==> config.mk <==
export PLATFORM = asap7
export DESIGN_NAME = mod_updown_counter
export DESIGN_NICKNAME = d
export VERILOG_FILES = /design/src/rtl/mod_updown_counter.sv
export SDC_FILE = /design/constraint.sdc
export NUM_CORES = 1
export LEC_CHECK = 0
export ABC_AREA = 1
export ABC_CLOCK_PERIOD_IN_PS = 610
export BUFFER_PORTS_ARGS = -buffer_cell BUFx2_ASAP7_75t_R
export CORE_AREA = 1 1 5.4 5.6
export CORNER = WC
export DETAILED_ROUTE_END_ITERATION = 8
export DIE_AREA = 0 0 6.4 6.6
export HOLD_SLACK_MARGIN = 8.0
export PLACE_DENSITY = 0.88
export SYNTH_ARGS = -nofsm -noshare
export SYNTH_HDL_FRONTEND = slang
export SYNTH_SLANG_ARGS = --single-unit
==> constraint.sdc <==
# times in ps, capacitances in fF
create_clock -name clk -period 610 [get_ports clk]
set_clock_uncertainty 10 [all_clocks]
set_input_delay 30.5 -clock clk [delete_from_list [all_inputs] [get_ports clk]]
set_output_delay 30.5 -clock clk [all_outputs]
set_load 1 [all_outputs]
==> src/rtl/mod_updown_counter.sv <==
// mod_updown_counter: synchronous up/down/bounce counter with a configurable
// width and modulus. It supports parallel load, a combinational terminal-count
// output and a registered wrap/reversal pulse.
// Optional build macro: MOD_UPDOWN_COUNTER_GRAY_EN adds a combinational q_gray output.
module mod_updown_counter #(
    parameter int unsigned     WIDTH   = 4,
    parameter longint unsigned MODULUS = 0
) (
    input  logic             clk,
    input  logic             rst,
    input  logic             en,
    input  logic [1:0]       mode,
    input  logic             load,
    input  logic [WIDTH-1:0] load_val,
    output logic [WIDTH-1:0] q,
    output logic [WIDTH-1:0] q_not,
    output logic             dir,
    output logic             tc,
`ifdef MOD_UPDOWN_COUNTER_GRAY_EN
    output logic [WIDTH-1:0] q_gray,
`endif
    output logic             wrap
);

    localparam logic [1:0] MODE_UP     = 2'b00;
    localparam logic [1:0] MODE_DOWN   = 2'b01;
    localparam logic [1:0] MODE_BOUNCE = 2'b10;

    localparam longint unsigned FULL_RANGE = 64'd1 << WIDTH;

    // Largest value q may hold; MODULUS of zero selects the full binary range.
    localparam logic [WIDTH-1:0] MAX = (MODULUS == 64'd0) ? {WIDTH{1'b1}}
                                                          : WIDTH'(MODULUS - 64'd1);

    if (WIDTH < 2 || WIDTH > 32) begin : g_bad_width
        $error("mod_updown_counter: WIDTH must be within 2..32");
    end

    if (MODULUS == 64'd1 || MODULUS > FULL_RANGE) begin : g_bad_modulus
        $error("mod_updown_counter: MODULUS must be 0 or within 2..2**WIDTH");
    end

    logic [WIDTH-1:0] q_nxt;
    logic             dir_nxt;
    logic             wrap_nxt;
    logic             at_max;
    logic             at_zero;

    assign at_max  = (q == MAX);
    assign at_zero = (q == '0);

    // State register: reset is sampled only at the clock edge.
    always_ff @(posedge clk) begin
        if (rst) begin
            q    <= '0;
            dir  <= 1'b1;
            wrap <= 1'b0;
        end else begin
            q    <= q_nxt;
            dir  <= dir_nxt;
            wrap <= wrap_nxt;
        end
    end

    // Next-state logic: load beats count; endpoints are tested before stepping, so q never leaves 0..MAX.
    always_comb begin
        q_nxt    = q;
        dir_nxt  = dir;
        wrap_nxt = 1'b0;
        if (load) begin
            q_nxt = (load_val > MAX) ? MAX : load_val;
            if (mode == MODE_UP) begin
                dir_nxt = 1'b1;
            end else if (mode == MODE_DOWN) begin
                dir_nxt = 1'b0;
            end
        end else begin
            case (mode)
                MODE_UP: begin
                    dir_nxt = 1'b1;
                    if (en) begin
                        if (at_max) begin
                            q_nxt    = '0;
                            wrap_nxt = 1'b1;
                        end else begin
                            q_nxt = q + WIDTH'(1);
                        end
                    end
                end
                MODE_DOWN: begin
                    dir_nxt = 1'b0;
                    if (en) begin
                        if (at_zero) begin
                            q_nxt    = MAX;
                            wrap_nxt = 1'b1;
                        end else begin
                            q_nxt = q - WIDTH'(1);
                        end
                    end
                end
                MODE_BOUNCE: begin
                    if (en) begin
                        if (dir) begin
                            if (at_max) begin
                                q_nxt    = MAX - WIDTH'(1);
                                dir_nxt  = 1'b0;
                                wrap_nxt = 1'b1;
                            end else begin
                                q_nxt = q + WIDTH'(1);
                            end
                        end else begin
                            if (at_zero) begin
                                q_nxt    = WIDTH'(1);
                                dir_nxt  = 1'b1;
                                wrap_nxt = 1'b1;
                            end else begin
                                q_nxt = q - WIDTH'(1);
                            end
                        end
                    end
                end
                default: begin
                    q_nxt = q;
                end
            endcase
        end
    end

    // Terminal count: high on the enabled cycle that precedes a wrap or reversal.
    always_comb begin
        tc = 1'b0;
        if (en) begin
            case (mode)
                MODE_UP:     tc = at_max;
                MODE_DOWN:   tc = at_zero;
                MODE_BOUNCE: tc = dir ? at_max : at_zero;
                default:     tc = 1'b0;
            endcase
        end
    end

    assign q_not = ~q;

`ifdef MOD_UPDOWN_COUNTER_GRAY_EN
    assign q_gray = q ^ (q >> 1);
`endif

endmodule

==> results of run 1 <==
sequential cells by signal, summed over array words and instances, names as in the netlist:
name,cells
q,4
dir,1
wrap,1
layout make-up:
class	instances	area (µm²)
Clock buffer	3	0.2187
Fill cell	119	6.546
Inverter	19	1.035
Multi-Input combinational cell	63	6.809
Sequential cell	6	1.750
Tap cell	32	0.9331
Timing Repair Buffer	22	1.604
report_power, final:
part	internal (mW)	switching (mW)
registers	0.0101	0.00142
logic	0.00709	0.00829
clock network	0.00389	0.00362
total	0.0210	0.0133
logic make-up after synthesis:
logic type	Yosys count	share of synthesized area [%]
compound gates	28	31.89
xor+xnor	4	6.855
buf+inv	21	12.52
flops	6	17.88
simple gates	31	30.85
per-stage QoR:
step / setup WS (ps) / power [mW] / hold WS, ps / instances
final: 183.3 / 0.03450 / 21.18 / 145
after global routing: 170.9 / 0.03573 / 23.71 / 145
after CTS: 186.8 / 0.03442 / 21.63 / 145
after detailed placement: 250.2 / 0.02705 / 60.57 / 140
after global placement: 255.9 / 0.02684 / 58.74 / 140
after floorplan: 278.2 / 0.02371 / 30.66 / 90
how the worst max path moves through the flow:
stage | from | endpoint | slack (ps) | cells past startpoint
after floorplan | q[0]$_SDFFE_PP0P_ | q[2]$_SDFFE_PP0P_ | 278 | 8
after global placement | q[2]$_SDFFE_PP0P_ | tc | 256 | 6
final | q[2]$_SDFFE_PP0P_ | tc | 183 | 6
after detailed placement | q[2]$_SDFFE_PP0P_ | tc | 250 | 6
after CTS | q[2]$_SDFFE_PP0P_ | tc | 187 | 6
after global routing | q[2]$_SDFFE_PP0P_ | tc | 171 | 6
metal layers:
| layer | track usage, % | part of all wire [%] |
|---|---|---|
| M2 | 14.24 | 38 |
| M5 | 2.720 | 3.4 |
| M3 | 12.35 | 49 |
| M7 | 0 | 0 |
| M4 | 2.451 | 9.2 |
| M6 | 0 | 0 |
worst register-to-register path, stage delays in order, from the launching register on:
cell and delay (ps):
DFFHQNx1 116, NAND2x2 57, INVx3 22, AND2x4 34, INVx2 12, AOI21x1 14
NOR2x1 22, OAI21x1 17, AOI21x1 20
cells in the final DEF, fill, tap and decap left out:
| cell | synthesis | final |
|---|---|---|
| INVx3 | 1 | 1 |
| AO21x1 | 3 | 3 |
| BUFx2 | 1 | 25 |
| AOI22x1 | 1 | 1 |
| AND2x4 | 3 | 3 |
| AND3x1 | 3 | 3 |
| INVx1 | 8 | 8 |
| OR4x1 | 1 | 1 |
| OA21x2 | 6 | 6 |
| AOI21x1 | 9 | 9 |
| OR3x1 | 1 | 1 |
| NAND2x1 | 15 | 15 |
| AND2x2 | 2 | 2 |
| AO21x2 | 2 | 2 |
| OAI22x1 | 1 | 1 |
| INVx4 | 1 | 1 |
| XOR2x1 | 1 | 1 |
| NOR2x1 | 4 | 4 |
| NOR2x2 | 1 | 1 |
| DFFHQNx1 | 6 | 6 |
| XNOR2x1 | 1 | 1 |
| NAND2x2 | 1 | 1 |
| INVx2 | 9 | 9 |
| XOR2x2 | 2 | 2 |
| OAI21x1 | 6 | 6 |
repair_timing:
item | in CTS | in global routing
endpoints found under the setup margin | 0 | 0
setup buffers | 0 | 0
hold endpoints to repair | 3 | 0
hold buffers | 2 | 0
==> run metrics, run 1 <==
status=completed; Slew HR=59.56%; data arrival time of the worst path=386 ps; critical setup path kind=flip-flop to primary output; cells on worst reg2reg path=8; clock sinks=6; WL M3=approximately 100 µm; Synth Cell Area=between 9 and 10 µm²; Area contributors post-synth=DFFHQNx1 18%, NAND2x1 13%, AOI21x1 11%; Post-Synthesis Cells=90; Final Max Slew Viols=0; largest net degree at the start of global routing=9; WP data required=between 500 and 600 ps; clk buf depth=2; Iter 0 DRT Violations=11; Reg2Reg Launch Point=q[0]$_SDFFE_PP0P_; vias per cell=between 5 and 6; vias in the first global route=826; Worst-Skew Late Latency=between 50 and 60 ps; crit path max fanout=7; synth cell count leaders=15 x NAND2x1, 9 x AOI21x1, 9 x INVx2; final instance area=12.35 µm²; gpl congestion=around 0.5; r2r setup slk=267 ps; CP peak stage delay=129 ps; Post-Syn Area per Cell=0.1087 µm²; dpl hpwl=175 µm; GRT Resource Usage Total=under 10%; total CTS buffers=3; Final Critical Period=roughly 430 ps; Setup Viol. Count Final=0; Final ANT Viol Nets=0; Final Cycle Share=approximately 70%; wl on M2=a little under 80 µm; Synth Net Count=100; Static Leak=about 140 nW; M4 wire len=~19 µm; worst-path cell chain=NOR2x1 > AO21x2 > AND2x4 > OAI22x1 > AOI21x1 > BUFx2; H-tree Lvls=1; Yosys top cell by area=DFFHQNx1; first-pass GRT wire length=345 µm; DIE WIDTH=around 6.4 µm; Initial Utilization=about 52%; Final Util=about two thirds; clock root cell=BUFx2; Yosys reg bits=6; CP Launch Type=flip-flop; die area=42.24 µm²; final wirelength=between 200 and 250 µm; worst slew pin tran=~130 ps; crit path capture type=primary output; Pwr Density=2794 nW/µm²; worst hold start=rst; final net count=125; share of the synthesized area in the top cell type=around 18%; yosys synthesis warning count=1; ANT cells=0; worst min-delay path category=input port to flip-flop; DRC viols=0; PortBufs=20; DRT Pass-1 Iters=2; CP max stage cell=DFFHQNx1; Worst-path clk slew=roughly 22 ps; remaining global-route overflow=0; Die H=6.600 µm; Min-Delay Endpoint=q[3]$_SDFFE_PP0P_; I/O pin cnt=21; Bufs and invs on worst path=1; Cell Rows=16; VDD IR max=about 1.1 mV; max-cap viol count=0; Cell Area, Placed=between 10 and 15 µm²; CTS tree=built; WHS Path Cells=3; FFs w/ async S/R, synth=0%; share of layout cells above drive strength 1=a little under half; final hold vios=0; WL/cell=1.421 µm; dominant synthesized flop cell=DFFHQNx1; Seq/Total Area, Yosys=between 15 and 20%; PostCTS Resize Cnt=0; fmax=roughly 2300 MHz; worst r2r dst=q[2]$_SDFFE_PP0P_; setup TNS=0 ps; Top delay family on crit path=flip-flops; core area=between 15 and 20 µm²; distinct cell type count after synthesis=26; RSZ-0062 raised after global routing=no; count leader, synth=NAND2x1; DR vias=812; P&R area growth vs syn=26.23%
No activity file was read; power rests on OpenSTA's default activity.
==> run 2: changes to the inputs <==
ABC_AREA = 0   (was 1)
ABC_CLOCK_PERIOD_IN_PS = 400   (was 610)
PLACE_DENSITY = 0.87   (was 0.88)
clock period = 400 ps   (was 610 ps; I/O delays follow)
==> run 2 against run 1 <==
Against the previous run: total power grew 48%; clock-buffer cell count unchanged; via count rose by 18%; sequential power grew 43%; sequential share of layout area decreased by 0.52 points; first-iteration DRC count is 36% lower; synthesized cell count unchanged; largest cell class unchanged.
==> run metrics, run 2 <==
status=completed; first-pass GRT wire length=379 µm (+9.9%); r2r setup slk=10 ps (-257 ps); Final Util=67.82% (+2.5 points); biggest regs=q: 4 flops, dir: 1 flops, wrap: 1 flops; largest net degree at the start of global routing=13 (+4); Area contributors post-synth=DFFHQNx1 18%, AO21x1 8.2%, OR3x1 7.3%; WL/cell=1.516 µm (+6.7%); Fillers=102 (-14%); vias per cell=6.181 (+10%); Synth Net Count=100 (unchanged); vias in the first global route=903 (+9.3%); Final Max Slew Viols=0 (unchanged); commonest non-fill, non-tap cell in the layout=BUFx2; DIE WIDTH=6.400 µm (unchanged); Bufs and invs on worst path=1 (unchanged); Post-Synthesis Cells=90 (unchanged); core area=18.90 µm² (unchanged); I/O pin cnt=21 (unchanged); DR vias=958 (+18%); distinct cell type count after synthesis=26 (unchanged); Cell Rows=16 (unchanged); Seq/Total Area, Yosys=18.21% (+0.33 points); ANT cells=0 (unchanged); WL M3=122 µm (+22%); H-tree Lvls=1 (unchanged); CTS tree=built; gpl congestion=0.4959 (-2.2%); FFs w/ async S/R, synth=0% (unchanged); final net count=135 (+8.0%); PortBufs=20 (unchanged); share of the synthesized area in the top cell type=18.21% (+0.33 points); CP max stage cell=DFFHQNx1; worst slew pin tran=90.71 ps (-38.71 ps); GRT Resource Usage Total=7.082% (+0.58 points); total power=0.05120 mW (+48%); critical setup path kind=flip-flop to primary output; crit path capture type=primary output; clk buf depth=2 (unchanged); Final Critical Period=approximately 400 ps; RSZ-0062 raised after global routing=yes; worst-path cell chain=OR4x1 > NOR2x1 > OA21x2 > AO21x1 > AND2x2 > BUFx3; clock root cell=BUFx2; clock sinks=6 (unchanged); P&R area growth vs syn=33.39%; placed cell count=140 (unchanged); pre-CTS WS=39.08 ps (-211.1 ps); Yosys reg bits=6 (unchanged); Final ANT Viol Nets=0 (unchanged); Static Leak=144.8 nW (+6.4%); Final Cycle Share=98.80%; final wirelength=235 µm (+14%); Worst-path clk slew=20 ps (-2 ps); Cell Area, Placed=11.69 µm² (-2.4%); Setup Viol. Count Final=0 (unchanged); Post-Layout Cell Count=155 (+6.9%); Post-Syn Area per Cell=0.1068 µm² (-1.8%); worst min-delay path category=input port to flip-flop; final hold vios=0 (unchanged); synth cell count leaders=10 x INVx1, 9 x AO21x1, 8 x OR3x1; Top delay family on crit path=simple AND/OR/NAND/NOR gates; share of layout cells above drive strength 1=44.72% (-2.2 points); most frequent cells in the layout=39 x BUFx2, 10 x INVx1, 9 x AO21x1; Yosys top cell by area=DFFHQNx1; Worst-Skew Late Latency=54 ps (about the same); dpl hpwl=176.2 µm (+0.69%); max-cap viol count=0 (unchanged); Synth Cell Area=9.608 µm² (-1.8%); DRC viols=0 (unchanged); remaining global-route overflow=0 (unchanged); die area=42.24 µm² (unchanged); VDD IR max=1.178 mV (+11%); final instance area=12.82 µm² (+3.8%); fmax=around 2500 MHz; most flop-heavy register=q; crit path max fanout=4 (-3); Die H=6.600 µm (unchanged); yosys synthesis warning count=1 (unchanged); setup ws final=4.791 ps (-178.5 ps); Slew HR=71.65% (+12 points); CP Launch Type=flip-flop; Iter 0 DRT Violations=7 (-4); Pwr Density=3995 nW/µm² (+43%); WP data required=370 ps (-200 ps); CP peak stage delay=97 ps (-32 ps); Initial Utilization=50.85% (-0.93 points); wl on M2=81 µm (+2.5%); Highest Signal Layer=M5; count leader, synth=INVx1; data arrival time of the worst path=365 ps (-21 ps); DRT Pass-1 Iters=3 (+1); max FFs per register=4 (unchanged); total CTS buffers=3 (unchanged); M4 wire len=22 µm (+16%); dominant synthesized flop cell=DFFHQNx1
run 2: power by group:
part	leakage (nW)	internal, mW	total, mW	switching, mW
combinational	125	0.0121	0.0236	0.0114
clock	2.83	0.00592	0.0112	0.00530
sequential	17.1	0.0152	0.0164	0.00115
run 2: worst register-to-register path: stages, from the launching register on:
cell      delay [ps]
DFFHQNx1          87
BUFx3             38
BUFx2             34
BUFx2             42
NOR2x1            20
OR3x1             26
AND4x1            45
AO21x1            30
OA211x2           40
run 2: kinds of logic after synthesis:
| logic type | after synthesis | synth area share (%) |
|---|---|---|
| and+or+nand+nor | 38 | 36.42 |
| AOI/OAI and AO/OA | 23 | 26.86 |
| buffers and inverters | 20 | 13.51 |
| DFF | 6 | 18.21 |
| xor gates and xnor gates | 3 | 5.008 |
run 2: final timing paths:
kind	from	end	cells past startpoint
worst max-delay path	q[2]$_SDFFE_PP0P_	tc	6
worst min register to register	dir$_SDFFE_PP1P_	q[1]$_SDFFE_PP0P_	4
worst max register to register	q[0]$_SDFFE_PP0P_	q[2]$_SDFFE_PP0P_	8
worst min-delay path	load_val[0]	q[0]$_SDFFE_PP0P_	4
run 2: routing by layer:
metal	track usage (%)	vias up
M1	-	382
M2	13.56	499
M3	15.74	65
M4	1.961	12
M5	2.929	0
M6	0	0
M7	0	-
run 2: what timing repair did:
item,CTS,global route
hold buffers,4,0
pin swaps,1,3
hold endpoints to repair,4,0
setup buffers,5,3
setup endpoints to repair,1,1
resized for setup,0,1
run 2: through the flow:
| step | hold WS [ps] | setup TNS (ps) |
|---|---|---|
| 2_1_floorplan | 1.322 | 0 |
| 3_3_place_gp | 35.98 | 0 |
| 3_5_place_dp | 36.92 | 0 |
| 4_1_cts | 12.52 | 0 |
| 5_1_grt | 11.38 | -6.409 |
| 6_report | 11.97 | 0 |
run 2: cell type report:
cell class                 instances  area, µm²  area share (%)
tap                               32     0.9331           7.281
multi-input combinational         64      6.561           51.19
sequential                         6      1.750           13.65
inverter                          12     0.5540           4.323
timing repair buffer              38      2.799           21.84
clock buffer                       3     0.2187           1.706
